$ cat config.mk
export PLATFORM = ihp-sg13g2
export DESIGN_NAME = regfile_port_ctrl_flat
export DESIGN_NICKNAME = d
export VERILOG_FILES = /design/src/rtl/regfile_pkg.sv /design/src/rtl/regfile_port_ctrl_if.sv /design/src/rtl/regfile_wbuf.sv /design/src/rtl/regfile_port_ctrl.sv /design/src/flat_wrapper.sv
export SDC_FILE = /design/constraint.sdc
export NUM_CORES = 1
export LEC_CHECK = 0
export ABC_AREA = 1
export BUFFER_PORTS_ARGS = -buffer_cell sg13g2_buf_4
export CORE_ASPECT_RATIO = 2
export CORE_MARGIN = 20
export CORE_UTILIZATION = 37
export CTS_BUF_LIST = sg13g2_buf_2 sg13g2_buf_4 sg13g2_buf_8
export DETAILED_ROUTE_END_ITERATION = 6
export PLACE_DENSITY_LB_ADDON = 0.3
export SLEW_MARGIN = 20
export SYNTH_ARGS = -nofsm -noshare
export SYNTH_HDL_FRONTEND = slang
export SYNTH_SLANG_ARGS = --single-unit
$ cat constraint.sdc
create_clock -name clk -period 2.05 [get_ports clk]
set_input_delay 0 -clock clk [delete_from_list [all_inputs] [get_ports clk]]
set_output_delay 0 -clock clk [all_outputs]
set_load 0.03 [all_outputs]
$ cat src/rtl/regfile_pkg.sv
// Shared constants and types for the register-file port controller.
package regfile_pkg;

  localparam int unsigned RF_DATA_WIDTH = 32;
  localparam int unsigned RF_ADDR_WIDTH = 8;

  localparam logic [RF_ADDR_WIDTH-1:0] REG_ZERO = '0;

  typedef struct packed {
    logic [RF_ADDR_WIDTH-1:0] addr;
    logic [RF_DATA_WIDTH-1:0] data;
  } wb_entry_t;

endpackage

$ cat src/rtl/regfile_port_ctrl_if.sv
// Client-facing bus of the register-file port controller: operand reads and writebacks.
interface regfile_port_ctrl_if
  import regfile_pkg::*;
#(
  parameter int unsigned DATA_WIDTH = RF_DATA_WIDTH,
  parameter int unsigned ADDR_WIDTH = RF_ADDR_WIDTH
);

  logic                  req_valid;
  logic                  req_ready;
  logic [ADDR_WIDTH-1:0] req_rs1;
  logic [ADDR_WIDTH-1:0] req_rs2;

  logic                  rsp_valid;
  logic                  rsp_ready;
  logic [DATA_WIDTH-1:0] rsp_op1;
  logic [DATA_WIDTH-1:0] rsp_op2;

  logic                  wb0_valid;
  logic [ADDR_WIDTH-1:0] wb0_addr;
  logic [DATA_WIDTH-1:0] wb0_data;
  logic                  wb1_valid;
  logic [ADDR_WIDTH-1:0] wb1_addr;
  logic [DATA_WIDTH-1:0] wb1_data;
  logic                  wb_ready;
  logic                  wb_empty;

  modport master (
    output req_valid, req_rs1, req_rs2, rsp_ready,
    output wb0_valid, wb0_addr, wb0_data, wb1_valid, wb1_addr, wb1_data,
    input  req_ready, rsp_valid, rsp_op1, rsp_op2, wb_ready, wb_empty
  );

  modport slave (
    input  req_valid, req_rs1, req_rs2, rsp_ready,
    input  wb0_valid, wb0_addr, wb0_data, wb1_valid, wb1_addr, wb1_data,
    output req_ready, rsp_valid, rsp_op1, rsp_op2, wb_ready, wb_empty
  );

endinterface

$ cat src/rtl/regfile_wbuf.sv
// Writeback FIFO: two enqueues and one drain per cycle, plus youngest-match lookup ports.
module regfile_wbuf
  import regfile_pkg::*;
#(
  parameter int unsigned DATA_WIDTH = RF_DATA_WIDTH,
  parameter int unsigned ADDR_WIDTH = RF_ADDR_WIDTH,
  parameter int unsigned DEPTH      = 4
) (
  input  logic                       clk,
  input  logic                       rst,
  input  logic                       in0_valid,
  input  logic [ADDR_WIDTH-1:0]      in0_addr,
  input  logic [DATA_WIDTH-1:0]      in0_data,
  input  logic                       in1_valid,
  input  logic [ADDR_WIDTH-1:0]      in1_addr,
  input  logic [DATA_WIDTH-1:0]      in1_data,
  output logic                       ready,
  output logic                       empty,
  output logic                       head_valid,
  output logic [ADDR_WIDTH-1:0]      head_addr,
  output logic [DATA_WIDTH-1:0]      head_data,
  input  logic [1:0][ADDR_WIDTH-1:0] lk_addr,
  output logic [1:0]                 lk_hit,
  output logic [1:0][DATA_WIDTH-1:0] lk_data
);

  localparam int unsigned PW = $clog2(DEPTH);
  localparam int unsigned CW = PW + 1;

  logic [ADDR_WIDTH-1:0] mem_addr [DEPTH];
  logic [DATA_WIDTH-1:0] mem_data [DEPTH];
  logic [PW-1:0]         wr_ptr;
  logic [PW-1:0]         rd_ptr;
  logic [CW-1:0]         count;
  logic                  en0;
  logic                  en1;
  logic                  deq;
  logic [PW-1:0]         idx;

  // Register-0 writes never occupy an entry.
  always_comb begin
    ready = (CW'(DEPTH) - count) >= CW'(2);
    empty = (count == '0);
    deq   = !empty;
    en0   = ready && in0_valid && (in0_addr != ADDR_WIDTH'(REG_ZERO));
    en1   = ready && in1_valid && (in1_addr != ADDR_WIDTH'(REG_ZERO));
  end

  always_ff @(posedge clk) begin
    if (rst) begin
      wr_ptr <= '0;
      rd_ptr <= '0;
      count  <= '0;
    end else begin
      wr_ptr <= wr_ptr + PW'(en0) + PW'(en1);
      rd_ptr <= rd_ptr + PW'(deq);
      count  <= count + CW'(en0) + CW'(en1) - CW'(deq);
    end
  end

  always_ff @(posedge clk) begin
    if (en0) begin
      mem_addr[wr_ptr] <= in0_addr;
      mem_data[wr_ptr] <= in0_data;
    end
    if (en1) begin
      mem_addr[wr_ptr + PW'(en0)] <= in1_addr;
      mem_data[wr_ptr + PW'(en0)] <= in1_data;
    end
  end

  always_comb begin
    head_valid = deq;
    head_addr  = deq ? mem_addr[rd_ptr] : '0;
    head_data  = deq ? mem_data[rd_ptr] : '0;
  end

  // Walk oldest to youngest so the last hit is the youngest write.
  always_comb begin
    lk_hit  = '0;
    lk_data = '0;
    idx     = '0;
    for (int p = 0; p < 2; p++) begin
      for (int i = 0; i < int'(DEPTH); i++) begin
        idx = rd_ptr + PW'(i);
        if ((CW'(i) < count) && (mem_addr[idx] == lk_addr[p])) begin
          lk_hit[p]  = 1'b1;
          lk_data[p] = mem_data[idx];
        end
      end
    end
  end

endmodule

$ cat src/rtl/regfile_port_ctrl.sv
// Initiator-side controller for dual_port_ram: forwarded operand reads and buffered writebacks.
module regfile_port_ctrl
  import regfile_pkg::*;
#(
  parameter int unsigned DATA_WIDTH = RF_DATA_WIDTH,
  parameter int unsigned ADDR_WIDTH = RF_ADDR_WIDTH,
  parameter int unsigned WB_DEPTH   = 4
) (
  input  logic                  clk,
  input  logic                  rst,
  regfile_port_ctrl_if.slave    bus,
  output logic [ADDR_WIDTH-1:0] ram_addr_a,
  output logic [ADDR_WIDTH-1:0] ram_addr_b,
  input  logic [DATA_WIDTH-1:0] ram_data_a,
  input  logic [DATA_WIDTH-1:0] ram_data_b,
  output logic                  ram_we_a,
  output logic [ADDR_WIDTH-1:0] ram_addr_wr_a,
  output logic [DATA_WIDTH-1:0] ram_data_in_a,
  output logic                  ram_we_b,
  output logic [ADDR_WIDTH-1:0] ram_addr_wr_b,
  output logic [DATA_WIDTH-1:0] ram_data_in_b
);

  logic                  s1_valid;
  logic [ADDR_WIDTH-1:0] s1_rs1;
  logic [ADDR_WIDTH-1:0] s1_rs2;
  logic                  out_valid;
  logic [DATA_WIDTH-1:0] out_op1;
  logic [DATA_WIDTH-1:0] out_op2;
  logic                  lc_valid;
  logic [ADDR_WIDTH-1:0] lc_addr;
  logic [DATA_WIDTH-1:0] lc_data;

  logic                       stall;
  logic                       accept;
  logic                       advance;
  logic [DATA_WIDTH-1:0]      op1_res;
  logic [DATA_WIDTH-1:0]      op2_res;
  logic                       head_valid;
  logic [ADDR_WIDTH-1:0]      head_addr;
  logic [DATA_WIDTH-1:0]      head_data;
  logic [1:0][ADDR_WIDTH-1:0] lk_addr;
  logic [1:0]                 lk_hit;
  logic [1:0][DATA_WIDTH-1:0] lk_data;

  function automatic logic [DATA_WIDTH-1:0] resolve(
    input logic [ADDR_WIDTH-1:0] addr,
    input logic                  buf_hit,
    input logic [DATA_WIDTH-1:0] buf_data,
    input logic                  c_valid,
    input logic [ADDR_WIDTH-1:0] c_addr,
    input logic [DATA_WIDTH-1:0] c_data,
    input logic [DATA_WIDTH-1:0] rd_data
  );
    if (addr == ADDR_WIDTH'(REG_ZERO)) return '0;
    if (buf_hit)                       return buf_data;
    if (c_valid && (c_addr == addr))   return c_data;
    return rd_data;
  endfunction

  regfile_wbuf #(
    .DATA_WIDTH (DATA_WIDTH),
    .ADDR_WIDTH (ADDR_WIDTH),
    .DEPTH      (WB_DEPTH)
  ) u_wbuf (
    .clk        (clk),
    .rst        (rst),
    .in0_valid  (bus.wb0_valid),
    .in0_addr   (bus.wb0_addr),
    .in0_data   (bus.wb0_data),
    .in1_valid  (bus.wb1_valid),
    .in1_addr   (bus.wb1_addr),
    .in1_data   (bus.wb1_data),
    .ready      (bus.wb_ready),
    .empty      (bus.wb_empty),
    .head_valid (head_valid),
    .head_addr  (head_addr),
    .head_data  (head_data),
    .lk_addr    (lk_addr),
    .lk_hit     (lk_hit),
    .lk_data    (lk_data)
  );

  assign lk_addr[0] = s1_rs1;
  assign lk_addr[1] = s1_rs2;

  // While S1 is stalled the RAM keeps re-reading S1's addresses, so its data stays current.
  always_comb begin
    stall      = s1_valid && out_valid && !bus.rsp_ready;
    accept     = bus.req_valid && !stall;
    advance    = s1_valid && !stall;
    ram_addr_a = stall ? s1_rs1 : bus.req_rs1;
    ram_addr_b = stall ? s1_rs2 : bus.req_rs2;
    op1_res    = resolve(s1_rs1, lk_hit[0], lk_data[0], lc_valid, lc_addr, lc_data, ram_data_a);
    op2_res    = resolve(s1_rs2, lk_hit[1], lk_data[1], lc_valid, lc_addr, lc_data, ram_data_b);
  end

  always_ff @(posedge clk) begin
    if (rst) begin
      s1_valid <= 1'b0;
      s1_rs1   <= '0;
      s1_rs2   <= '0;
    end else if (accept) begin
      s1_valid <= 1'b1;
      s1_rs1   <= bus.req_rs1;
      s1_rs2   <= bus.req_rs2;
    end else if (advance) begin
      s1_valid <= 1'b0;
    end
  end

  always_ff @(posedge clk) begin
    if (rst) begin
      out_valid <= 1'b0;
      out_op1   <= '0;
      out_op2   <= '0;
    end else if (!out_valid || bus.rsp_ready) begin
      out_valid <= s1_valid;
      if (s1_valid) begin
        out_op1 <= op1_res;
        out_op2 <= op2_res;
      end
    end
  end

  // Write presented to the RAM last cycle; the RAM read port has not seen it yet.
  always_ff @(posedge clk) begin
    if (rst) begin
      lc_valid <= 1'b0;
      lc_addr  <= '0;
      lc_data  <= '0;
    end else begin
      lc_valid <= head_valid;
      lc_addr  <= head_addr;
      lc_data  <= head_data;
    end
  end

  assign bus.req_ready = !stall;
  assign bus.rsp_valid = out_valid;
  assign bus.rsp_op1   = out_op1;
  assign bus.rsp_op2   = out_op2;

  assign ram_we_a      = head_valid;
  assign ram_addr_wr_a = head_addr;
  assign ram_data_in_a = head_data;
  assign ram_we_b      = 1'b0;
  assign ram_addr_wr_b = '0;
  assign ram_data_in_b = '0;

endmodule

$ cat src/flat_wrapper.sv
// flat-port wrapper written by rule: the top's interface ports become plain ports
module regfile_port_ctrl_flat import regfile_pkg::*;
#(
  parameter int unsigned DATA_WIDTH = RF_DATA_WIDTH,
  parameter int unsigned ADDR_WIDTH = RF_ADDR_WIDTH,
  parameter int unsigned WB_DEPTH   = 4
)
  (clk, rst, ram_addr_a, ram_addr_b, ram_data_a, ram_data_b, ram_we_a, ram_addr_wr_a, ram_data_in_a, ram_we_b, ram_addr_wr_b, ram_data_in_b, bus_req_valid, bus_req_rs1, bus_req_rs2, bus_rsp_ready, bus_wb0_valid, bus_wb0_addr, bus_wb0_data, bus_wb1_valid, bus_wb1_addr, bus_wb1_data, bus_req_ready, bus_rsp_valid, bus_rsp_op1, bus_rsp_op2, bus_wb_ready, bus_wb_empty);
  regfile_port_ctrl_if #(.DATA_WIDTH(DATA_WIDTH), .ADDR_WIDTH(ADDR_WIDTH)) bus_i ();
  input  logic clk;
  input  logic rst;
  output logic [ADDR_WIDTH-1:0] ram_addr_a;
  output logic [ADDR_WIDTH-1:0] ram_addr_b;
  input  logic [DATA_WIDTH-1:0] ram_data_a;
  input  logic [DATA_WIDTH-1:0] ram_data_b;
  output logic ram_we_a;
  output logic [ADDR_WIDTH-1:0] ram_addr_wr_a;
  output logic [DATA_WIDTH-1:0] ram_data_in_a;
  output logic ram_we_b;
  output logic [ADDR_WIDTH-1:0] ram_addr_wr_b;
  output logic [DATA_WIDTH-1:0] ram_data_in_b;
  input wire logic [$bits(bus_i.req_valid)-1:0] bus_req_valid;
  input wire logic [$bits(bus_i.req_rs1)-1:0] bus_req_rs1;
  input wire logic [$bits(bus_i.req_rs2)-1:0] bus_req_rs2;
  input wire logic [$bits(bus_i.rsp_ready)-1:0] bus_rsp_ready;
  input wire logic [$bits(bus_i.wb0_valid)-1:0] bus_wb0_valid;
  input wire logic [$bits(bus_i.wb0_addr)-1:0] bus_wb0_addr;
  input wire logic [$bits(bus_i.wb0_data)-1:0] bus_wb0_data;
  input wire logic [$bits(bus_i.wb1_valid)-1:0] bus_wb1_valid;
  input wire logic [$bits(bus_i.wb1_addr)-1:0] bus_wb1_addr;
  input wire logic [$bits(bus_i.wb1_data)-1:0] bus_wb1_data;
  output wire logic [$bits(bus_i.req_ready)-1:0] bus_req_ready;
  output wire logic [$bits(bus_i.rsp_valid)-1:0] bus_rsp_valid;
  output wire logic [$bits(bus_i.rsp_op1)-1:0] bus_rsp_op1;
  output wire logic [$bits(bus_i.rsp_op2)-1:0] bus_rsp_op2;
  output wire logic [$bits(bus_i.wb_ready)-1:0] bus_wb_ready;
  output wire logic [$bits(bus_i.wb_empty)-1:0] bus_wb_empty;
  assign bus_i.req_valid = bus_req_valid;
  assign bus_i.req_rs1 = bus_req_rs1;
  assign bus_i.req_rs2 = bus_req_rs2;
  assign bus_i.rsp_ready = bus_rsp_ready;
  assign bus_i.wb0_valid = bus_wb0_valid;
  assign bus_i.wb0_addr = bus_wb0_addr;
  assign bus_i.wb0_data = bus_wb0_data;
  assign bus_i.wb1_valid = bus_wb1_valid;
  assign bus_i.wb1_addr = bus_wb1_addr;
  assign bus_i.wb1_data = bus_wb1_data;
  assign bus_req_ready = bus_i.req_ready;
  assign bus_rsp_valid = bus_i.rsp_valid;
  assign bus_rsp_op1 = bus_i.rsp_op1;
  assign bus_rsp_op2 = bus_i.rsp_op2;
  assign bus_wb_ready = bus_i.wb_ready;
  assign bus_wb_empty = bus_i.wb_empty;
  regfile_port_ctrl #(.DATA_WIDTH(DATA_WIDTH), .ADDR_WIDTH(ADDR_WIDTH), .WB_DEPTH(WB_DEPTH)) u_core (.clk(clk), .rst(rst), .bus(bus_i), .ram_addr_a(ram_addr_a), .ram_addr_b(ram_addr_b), .ram_data_a(ram_data_a), .ram_data_b(ram_data_b), .ram_we_a(ram_we_a), .ram_addr_wr_a(ram_addr_wr_a), .ram_data_in_a(ram_data_in_a), .ram_we_b(ram_we_b), .ram_addr_wr_b(ram_addr_wr_b), .ram_data_in_b(ram_data_in_b));
endmodule
==> results.sh, run 1 <==
export IMPL_status="finished, violations left"
export IMPL_failed_checks="setup timing"
export IMPL_powerDensity_nw_per_um2=621
export IMPL_synth_distinct_cells=36
export IMPL_nNetsFinal=4886
export IMPL_place_ws_ns=-0.162
export IMPL_globalRouteTotalUtil_pct=11.2
export IMPL_die_w_um=283
export IMPL_finish_utilization_pct=48.7
export IMPL_drive_gt1_share_pct=23.1
export IMPL_grt_max_degree=9
export IMPL_slew_headroom_pct=87.4
export IMPL_grt_first_pass_wirelength_um=189000
export IMPL_drt_metal2_wl_um=64600
export IMPL_hold_viol_final=0
export IMPL_crit_arrival_ns=2.30
export IMPL_finalMaxSlewViolations=0
export IMPL_drtIter0Drc=1894
export IMPL_period_needed_ns=2.11
export IMPL_final_common_cell="nand2_1"
export IMPL_cts_tree="done"
export IMPL_startpoint_type="flop"
export IMPL_tap_cell_count=0
export IMPL_cp_end_kind="flop"
export IMPL_cts_sinks=290
export IMPL_metal4_length_um=9680
export IMPL_drv_cap=0
export IMPL_wl_metal3_um=56700
export IMPL_timing_final_crit_share_pct=103
export IMPL_drt_total_wl_um=131000
export IMPL_h_tree_depth=3
export IMPL_area_growth_pct=30.7
export IMPL_max_slew_worst_pin_slew_ns=0.315
export IMPL_hold_class="in2reg"
export IMPL_slowest_stage="nand3_1"
export IMPL_avgSynthCellArea_um2=12.1
export IMPL_grt_antenna_before_repair=0
export IMPL_drc=0
export IMPL_ir_drop_mv=20.0
export IMPL_worstPathMaxFanout=8
export IMPL_core_um2=118000
export IMPL_clock_path_buffers=3
export IMPL_dieArea_um2=149000
export IMPL_crit_family="simple AND/OR/NAND/NOR gates"
export IMPL_num_fill_cells=7341
export IMPL_crit_type="reg2reg"
export IMPL_die_y_um=527
export IMPL_required_ns=2.24
export IMPL_grt_ovfl_total=0
export IMPL_crit_path_cell_trace="buf_8 > xor2_1 > buf_8 > buf_8 > nand2_2 > nand2_2 > xnor2_1 > nor2_2 > nand3_1 > buf_4 > nor2b_2 > buf_8 > buf_8 > nor2_2 > nand2_1 > nand3_1 > nand2_1 > a21oi_2"
export IMPL_cp_num_buf_inv=6
export IMPL_numCtsBuffers=46
export IMPL_synthCells=3610
export IMPL_n_antenna_cell=0
export IMPL_critical_path_max_stage_delay_ns=0.23
export IMPL_ant_nets=0
export IMPL_viasPerCell=5.67
export IMPL_place_gp_congestion=0.556
export IMPL_crit_path_frequent_cell="buf_8"
export IMPL_grt_pass1_vias=25600
export IMPL_tns_ns=-0.258
export IMPL_drv_fanout=0
export IMPL_placed_cells=4520
export IMPL_ys_warn_count=1
export IMPL_ys_seq_area_share_pct=32.4
export IMPL_syn_area_um2=43800
export IMPL_row_count=128
export IMPL_worst_clock_skew_ns=0.0213
export IMPL_fmax_ghz=0.475
export IMPL_final_cell_mix="nand2_1, o21ai_1, buf_1"
export IMPL_clockRootBuffer="buf_8"
export IMPL_hold_slack_ns=0.0503
export IMPL_io_pins=332
export IMPL_timing_final_ws_setup_ns=-0.0573
export IMPL_hpwl_um=111000
export IMPL_routedWlPerCell_um=27.7
export IMPL_port_buffers=290
export IMPL_p_leak_nw=4090
export IMPL_synth_flop_cell="dfrbpq_1"
export IMPL_dr_pass1_iters=5
export IMPL_fin_cells=4724
export IMPL_initial_core_util_pct=37.3
export IMPL_ys_ff_latch=290
export IMPL_vias=26800
export IMPL_rsz0062_at_grt="yes"
export IMPL_insertion_delay_ns=0.32
export IMPL_setup_violations=17
export IMPL_clkSlewWorstSetupHoldPaths_ns=0.04
==> final timing paths <==
check	startpoint	endpoint	slack, ns	cells past startpoint
max	u_core.u_wbuf.rd_ptr[0]	u_core.bus.rsp_op1[25]	-0.06	18
min	bus_req_valid	u_core.s1_rs2[7]	0.05	4
max reg2reg	u_core.u_wbuf.rd_ptr[0]	u_core.bus.rsp_op1[25]	-0.06	18
min reg2reg	u_core.s1_valid	u_core.bus.rsp_valid	0.31	2
==> routing by layer <==
layer,up-vias,global-route usage [%],part of all wire [%]
Metal1,13700,-,-
Metal2,12000,27.9,49
Metal3,1123,17.3,43
Metal4,6,0.539,7.4
Metal5,-,0,0.040
==> cells by family after synthesis <==
logic type / after synthesis / share of synthesized area, %
simple gates: 1727 / 33.1
other cells: 2 / 0.0331
flops: 290 / 32.4
xor+xnor: 37 / 1.23
buf+inv: 718 / 14.4
compound gates: 826 / 18.4
mux: 10 / 0.414
==> flip-flops by register name (all words and copies together), names as in the netlist, 2 cells and up <==
signal and cells:
u_core.u_wbuf.mem_data 128, u_core.bus.rsp_op1 32, u_core.bus.rsp_op2 32, u_core.lc_data 32, u_core.u_wbuf.mem_addr 32, u_core.lc_addr 8, u_core.s1_rs1 8, u_core.s1_rs2 8
u_core.u_wbuf.count 3, u_core.u_wbuf.rd_ptr 2, u_core.u_wbuf.wr_ptr 2
==> cells in the mapped netlist, types with 31 or more instances <==
cell type    n  area, um^2
nand2_1    728        5280
o21ai_1    454        4120
nor2_1     383        2780
inv_1      361        1960
dfrbpq_1   290       14200
nand3_1    224        2030
a21oi_1    175        1590
buf_1      170        1230
a22oi_1    125        1360
nand2_2    122        1330
nor2_2      98        1070
buf_2       73         662
nor2b_2     49         622
buf_8       46        1090
buf_4       41         595
nor2b_1     40         363
a21oi_2     39         566
a21o_1      33         419
xnor2_1     31         450
==> report_power, final <==
group / internal [mW] / switching [mW]
combinational: 8.11 / 12.7
sequential: 10.6 / 0.723
clock: 1.80 / 1.57
total: 20.5 / 15.0
==> metrics by stage <==
step | total power, mW | area (um^2)
finish | 35.5 | 57200
global route | 38.0 | 57200
CTS | 34.5 | 55700
detailed placement | 30.7 | 52400
global placement | 30.5 | 52400
floorplan | 23.7 | 46200
==> worst register-to-register path: stages (launching register included) <==
cell and delay [ns]:
dfrbpq_2 0.21, buf_8 0.08, xor2_1 0.14, buf_8 0.13
buf_8 0.08, nand2_2 0.05, nand2_2 0.05, xnor2_1 0.19
nor2_2 0.07, nand3_1 0.08, buf_4 0.12, nor2b_2 0.12
buf_8 0.09, buf_8 0.08, nor2_2 0.03, nand2_1 0.05
nand3_1 0.23, nand2_1 0.11, a21oi_2 0.06
==> repair_timing <==
action | in CTS | in global routing
hold endpoints to repair | 183 | 0
gates cloned | 0 | 0
endpoints found under the setup margin | 78 | 130
pin swaps | 20 | 63
resized for setup | 64 | 227
hold buffers | 106 | 0
setup buffers | 15 | 37
==> final cells by class <==
type / instances / area [um^2] / share of cell area (%)
tie: 331 / 2400 / 4.20
clock buffer: 50 / 1180 / 2.06
multi-input combinational: 2600 / 23700 / 41.4
clock inverter: 2 / 12.7 / 0.0222
timing repair buffer: 1077 / 13600 / 23.7
sequential: 290 / 14200 / 24.8
inverter: 374 / 2130 / 3.73
Power figures use the tool's default switching activity.
==> inputs of run 2 (changes only) <==
CELL_PAD_IN_SITES_DETAIL_PLACEMENT = 1   (was not set)
CELL_PAD_IN_SITES_GLOBAL_PLACEMENT = 1   (was not set)
REMOVE_ABC_BUFFERS = 1   (was not set)
==> run 2 against run 1 <==
The flow still finishes with violations (setup timing). Core utilization is 1.1 points higher. Count of clock-buffer cells in the layout is 1 lower. Register-to-register slack worse by 0.10 ns. Flip-flop and latch count stayed put. Worst setup slack worse by 0.10 ns. First-iteration DRC count is 0.26% lower. Critical endpoint is now u_core.bus.rsp_op1[20]. Largest power group unchanged. Highest routed layer unchanged.
==> results.sh, run 2 (synthesized netlist as in run 1, its figures left out) <==
export IMPL_nNetsFinal=4932
export IMPL_worstHoldStart="ram_data_b[23]"
export IMPL_worstPathMaxFanout=8
export IMPL_numCtsBuffers=46
export IMPL_io_pins=332
export IMPL_clockRootBuffer="buf_8"
export IMPL_num_fill_cells=8827
export IMPL_crit_arrival_ns=2.41
export IMPL_clkSlewWorstSetupHoldPaths_ns=0.04
export IMPL_cts_tree="done"
export IMPL_r2r_cells=22
export IMPL_worst_clock_skew_ns=0.0191
export IMPL_regToRegEndpoint="u_core.bus.rsp_op1[20]"
export IMPL_powerDensity_nw_per_um2=630
export IMPL_row_count=128
export IMPL_worstReg2RegStart="u_core.u_wbuf.rd_ptr[0]"
export IMPL_ir_drop_mv=16.7
export IMPL_grt_max_degree=9
export IMPL_setup_violations=64
export IMPL_drive_gt1_share_pct=24.3
export IMPL_globalRouteTotalUtil_pct=13.1
export IMPL_place_area_um2=53300
export IMPL_cp_num_buf_inv=8
export IMPL_placed_cells=4532
export IMPL_clock_path_buffers=3
export IMPL_crit_path_cell_trace="buf_8 > xor2_1 > buf_8 > buf_8 > nand2_2 > o21ai_1 > buf_1 > xnor2_1 > nor2_1 > nor2b_2 > nand2_2 > buf_4 > inv_8 > buf_8 > buf_1 > nor2_1 > nand2_2 > nor2_2 > nor2_2 > nor2_2 > nor2b_2 > nor2_2"
export IMPL_area_growth_pct=33.7
export IMPL_cts_sinks=290
export IMPL_crit_family="buffers and inverters"
export IMPL_drtIter0Drc=1889
export IMPL_drt_total_wl_um=153000
export IMPL_rsz0062_at_grt="yes"
export IMPL_period_needed_ns=2.21
export IMPL_dieArea_um2=149000
export IMPL_tap_cell_count=0
export IMPL_grt_first_pass_wirelength_um=216000
export IMPL_post_route_cell_area_um2=58500
export IMPL_finalMaxSlewViolations=0
export IMPL_initial_core_util_pct=37.3
export IMPL_critical_path_max_stage_delay_ns=0.24
export IMPL_place_gp_congestion=0.541
export IMPL_routedWlPerCell_um=32.2
export IMPL_timing_final_crit_share_pct=108
export IMPL_grt_pass1_vias=26600
export IMPL_status="finished, violations left"
export IMPL_grt_antenna_before_repair=0
export IMPL_hold_class="in2reg"
export IMPL_timing_final_ws_setup_ns=-0.161
export IMPL_final_cell_mix="nand2_1, o21ai_1, buf_1"
export IMPL_n_antenna_cell=0
export IMPL_p_leak_nw=3580
export IMPL_startpoint_type="flop"
export IMPL_holdPathStages=7
export IMPL_vias=27700
export IMPL_finish_utilization_pct=49.8
export IMPL_final_common_cell="nand2_1"
export IMPL_grt_ovfl_total=0
export IMPL_ant_nets=0
export IMPL_failed_checks="setup timing"
export IMPL_max_slew_worst_pin_slew_ns=0.391
export IMPL_largest_reg_flops=128
export IMPL_finalPower_mw=36.9
export IMPL_slew_headroom_pct=84.4
export IMPL_dr_pass1_iters=5
export IMPL_die_y_um=527
export IMPL_drv_fanout=0
export IMPL_place_ws_ns=-0.427
export IMPL_insertion_delay_ns=0.33
export IMPL_crit_type="reg2reg"
export IMPL_regMostFlops="u_core.u_wbuf.mem_data"
export IMPL_hpwl_um=128000
export IMPL_core_um2=118000
export IMPL_viasPerCell=5.82
export IMPL_h_tree_depth=3
export IMPL_fin_cells=4770
export IMPL_required_ns=2.25
export IMPL_reg2reg_slack_ns=-0.16
export IMPL_fmax_ghz=0.452
export IMPL_hold_viol_final=0
export IMPL_min_to="u_core.bus.rsp_op2[23]"
export IMPL_die_w_um=283
export IMPL_port_buffers=290
export IMPL_drc=0
export IMPL_drv_cap=0
export IMPL_slowest_stage="dfrbpq_2"
export IMPL_cp_end_kind="flop"
==> run 2: worst reg2reg max path, stage delays in order (launching register included) <==
cell and delay [ns]:
dfrbpq_2 0.24, buf_8 0.11, xor2_1 0.22, buf_8 0.15, buf_8 0.08, nand2_2 0.04
o21ai_1 0.08, buf_1 0.13, xnor2_1 0.07, nor2_1 0.10, nor2b_2 0.14, nand2_2 0.09
buf_4 0.11, inv_8 0.07, buf_8 0.10, buf_1 0.08, nor2_1 0.04, nand2_2 0.03
nor2_2 0.03, nor2_2 0.07, nor2_2 0.04, nor2b_2 0.05, nor2_2 0.03
==> run 2: worst max-delay path by stage <==
stage	startpoint	to	cells past startpoint
finish	u_core.u_wbuf.rd_ptr[0]	u_core.bus.rsp_op1[20]	22
global route	u_core.u_wbuf.rd_ptr[0]	u_core.bus.rsp_op1[20]	21
CTS	u_core.u_wbuf.rd_ptr[0]	u_core.bus.rsp_op2[7]	18
detailed placement	u_core.u_wbuf.rd_ptr[0]	u_core.bus.rsp_op1[12]	22
global placement	u_core.u_wbuf.rd_ptr[0]	u_core.bus.rsp_op2[21]	20
floorplan	u_core.u_wbuf.rd_ptr[0]	u_core.bus.rsp_op1[6]	15
==> run 2: layout make-up <==
type / instances / area, um^2 / share of cell area, %
Multi-Input combinational cell: 2600 / 23800 / 40.7
Clock inverter: 3 / 21.8 / 0.0372
Timing Repair Buffer: 1123 / 14800 / 25.3
Sequential cell: 290 / 14200 / 24.3
Tie cell: 331 / 2400 / 4.10
Inverter: 374 / 2120 / 3.63
Clock buffer: 49 / 1160 / 1.97
==> run 2: through the flow <==
step | hold WS, ns | setup TNS (ns)
floorplan | 0.0499 | -588.34
global placement | 0.207 | -6.26
detailed placement | 0.210 | -14.53
CTS | 0.0140 | -2.67
global route | 0.00894 | -13.97
finish | 0.0679 | -6.80
==> run 2: timing repair <==
| action | in CTS | in global routing |
|---|---|---|
| resized for setup | 146 | 177 |
| hold buffers | 103 | 0 |
| setup buffers | 57 | 36 |
| endpoints found under the hold margin | 179 | 0 |
| pin swaps | 36 | 67 |
| setup endpoints to repair | 82 | 134 |
==> run 2: power breakdown <==
part | switching (mW) | internal [mW]
registers | 0.776 | 10.6
clock network | 1.61 | 1.77
logic | 13.5 | 8.66
total | 15.8 | 21.1
==> run 2: metal layers <==
layer	GRT usage, %	wire length (um)	vias to the layer above
Metal5	0	59	-
Metal4	1.67	13500	14
Metal1	-	-	13800
Metal3	17.4	57500	1189
Metal2	35.2	82400	12800
==> inputs of run 3 (changes only) <==
--- a/config.mk
+++ b/config.mk
@@ -13,3 +13,3 @@
 export CORE_MARGIN = 20
-export CORE_UTILIZATION = 37
+export CORE_UTILIZATION = 45
 export CTS_BUF_LIST = sg13g2_buf_2 sg13g2_buf_4 sg13g2_buf_8
--- a/constraint.sdc
+++ b/constraint.sdc
@@ -3,2 +3,2 @@
 set_output_delay 0 -clock clk [all_outputs]
-set_load 0.03 [all_outputs]
+set_load 0.02 [all_outputs]
==> run 3 against run 2 <==
The flow still finishes with violations (setup timing). Combinational power is 4% lower. Total power is 2.1% lower. Critical path depth is 1 higher. First-iteration DRC count is 30% higher. Clock skew hardly changed. Count of clock-buffer cells in the layout stayed put. Worst setup slack worse by 0.0029 ns. Global-route usage is 2.6 points higher. Non-clock buffer count is 15 lower. Clock power hardly changed. Maximum frequency is 0.13% lower. Critical path type unchanged. Critical endpoint is now u_core.bus.rsp_op1[17]. Highest routed layer unchanged.
==> results.sh, run 3 (synthesized netlist as in run 1, its figures left out) <==
export IMPL_clockRootBuffer="buf_8"
export IMPL_worstReg2RegStart="u_core.u_wbuf.rd_ptr[0]"
export IMPL_final_common_cell="nand2_1"
export IMPL_dr_pass1_iters=5
export IMPL_p_leak_nw=2290
export IMPL_drt_total_wl_um=157000
export IMPL_seq_area_um2=14200
export IMPL_ant_nets=0
export IMPL_insertion_delay_ns=0.33
export IMPL_crit_arrival_ns=2.41
export IMPL_grt_pass1_vias=27100
export IMPL_routedWlPerCell_um=33.0
export IMPL_n_antenna_cell=0
export IMPL_required_ns=2.24
export IMPL_worstHoldStart="bus_wb1_valid"
export IMPL_grt_first_pass_wirelength_um=219000
export IMPL_tap_cell_count=0
export IMPL_place_gp_congestion=0.561
export IMPL_port_buffers=290
export IMPL_grt_ovfl_total=0
export IMPL_nNetsFinal=4917
export IMPL_hold_slack_ns=0.0580
export IMPL_startpoint_type="flop"
export IMPL_drv_fanout=0
export IMPL_powerDensity_nw_per_um2=628
export IMPL_gr_usage_metal4_pct=2.58
export IMPL_cts_tree="done"
export IMPL_die_w_um=261
export IMPL_clkSlewWorstSetupHoldPaths_ns=0.03
export IMPL_cts_sinks=290
export IMPL_globalRouteTotalUtil_pct=15.7
export IMPL_use_metal2_pct=44.1
export IMPL_setup_violations=59
export IMPL_finalMaxSlewViolations=0
export IMPL_gr_max_usage_layer="Metal2"
export IMPL_r2r_cells=23
export IMPL_grt_max_degree=9
export IMPL_h_tree_depth=3
export IMPL_place_ws_ns=-0.231
export IMPL_timing_final_crit_share_pct=108
export IMPL_grt_antenna_before_repair=0
export IMPL_row_count=116
export IMPL_final_cell_mix="nand2_1, o21ai_1, buf_1"
export IMPL_failed_checks="setup timing"
export IMPL_viasPerCell=6.12
export IMPL_multi_input_area_um2=23600
export IMPL_drc=0
export IMPL_min_to="u_core.u_wbuf.wr_ptr[0]"
export IMPL_num_fill_cells=7250
export IMPL_vias=29100
export IMPL_fin_cells=4755
export IMPL_dieArea_um2=125000
export IMPL_cp_startpoint="u_core.u_wbuf.rd_ptr[0]"
export IMPL_slew_headroom_pct=81.4
export IMPL_hold_class="in2reg"
export IMPL_largest_reg_flops=128
export IMPL_reg2reg_slack_ns=-0.16
export IMPL_post_route_cell_area_um2=57500
export IMPL_regToRegEndpoint="u_core.bus.rsp_op1[17]"
export IMPL_use_metal3_pct=19.1
export IMPL_worst_clock_skew_ns=0.0191
export IMPL_finalPower_mw=36.1
export IMPL_status="finished, violations left"
export IMPL_drtIter0Drc=2454
export IMPL_core_um2=96600
export IMPL_area_growth_pct=31.3
export IMPL_timing_final_ws_setup_ns=-0.164
export IMPL_placed_cells=4539
export IMPL_ir_drop_mv=21.0
export IMPL_max_slew_worst_pin_slew_ns=0.467
export IMPL_finish_utilization_pct=59.5
export IMPL_numCtsBuffers=46
export IMPL_holdPathStages=5
export IMPL_crit_type="reg2reg"
export IMPL_initial_core_util_pct=45.3
export IMPL_hold_viol_final=0
export IMPL_hpwl_um=125000
export IMPL_cp_end_kind="flop"
export IMPL_drive_gt1_share_pct=22.8
export IMPL_place_area_um2=52900
export IMPL_fmax_ghz=0.452
export IMPL_io_pins=332
export IMPL_rsz0062_at_grt="yes"
export IMPL_die_y_um=481
export IMPL_period_needed_ns=2.21
export IMPL_drv_cap=0
export IMPL_worstPathMaxFanout=8
export IMPL_tns_ns=-5.14
export IMPL_regMostFlops="u_core.u_wbuf.mem_data"
export IMPL_clock_path_buffers=3
-- run 3: cell count changes in the layout (fill, tap and decap cells not counted), sizes merged --
cell / delta
buf: -27
dlygate4sd3: +12
-- run 3: worst max path at each step --
| stage | slack, ns | end |
|---|---|---|
| 3_5_place_dp | -0.23 | u_core.bus.rsp_op1[1] |
| 4_1_cts | -0.003 | u_core.bus.rsp_op1[14] |
| 3_3_place_gp | -0.20 | u_core.bus.rsp_op1[1] |
| 5_1_grt | -0.27 | u_core.bus.rsp_op1[17] |
| 2_1_floorplan | -6.36 | u_core.bus.rsp_op1[6] |
| 6_report | -0.16 | u_core.bus.rsp_op1[17] |
-- run 3: where the power goes --
group          internal (mW)  switching, mW
Clock                   1.77           1.62
Sequential              10.6          0.795
Combinational           8.18           13.2
-- run 3: repair_timing --
action | 4_1_cts | 5_1_grt
setup buffers | 19 | 36
pin swaps | 17 | 56
hold buffers | 115 | 0
gates cloned | 0 | 0
resized for setup | 49 | 179
setup endpoints to repair | 88 | 123
hold endpoints to repair | 178 | 0
-- run 3: cell type report --
class                      instances  area share [%]
inverter                         374            3.70
multi-input combinational       2600            41.1
clock buffer                      49            2.01
tie                              331            4.18
timing repair buffer            1108            24.3
clock inverter                     3          0.0379
sequential                       290            24.7
-- run 3: critical path: stages, from the launching register on --
cell and delay, ns:
dfrbpq_2 0.23, buf_8 0.10, xnor2_1 0.09, buf_2 0.12, buf_8 0.09, buf_8 0.08, nand2_1 0.09, nand2_2 0.06
nand2_1 0.11, nand2_1 0.12, nand2_2 0.07, nor2_2 0.05, nand3_1 0.08, buf_4 0.11, nand3_1 0.06, buf_4 0.12
buf_8 0.10, buf_8 0.09, nand2_2 0.05, nor2_2 0.06, nor2_2 0.04, nor2_2 0.06, nor2b_2 0.06, nor2_2 0.05
-- run 3: per-layer routing --
layer / vias up / routed length (um)
Metal1: 13800 / -
Metal2: 13600 / 82400
Metal3: 1730 / 54400
Metal4: 21 / 20000
Metal5: - / 167
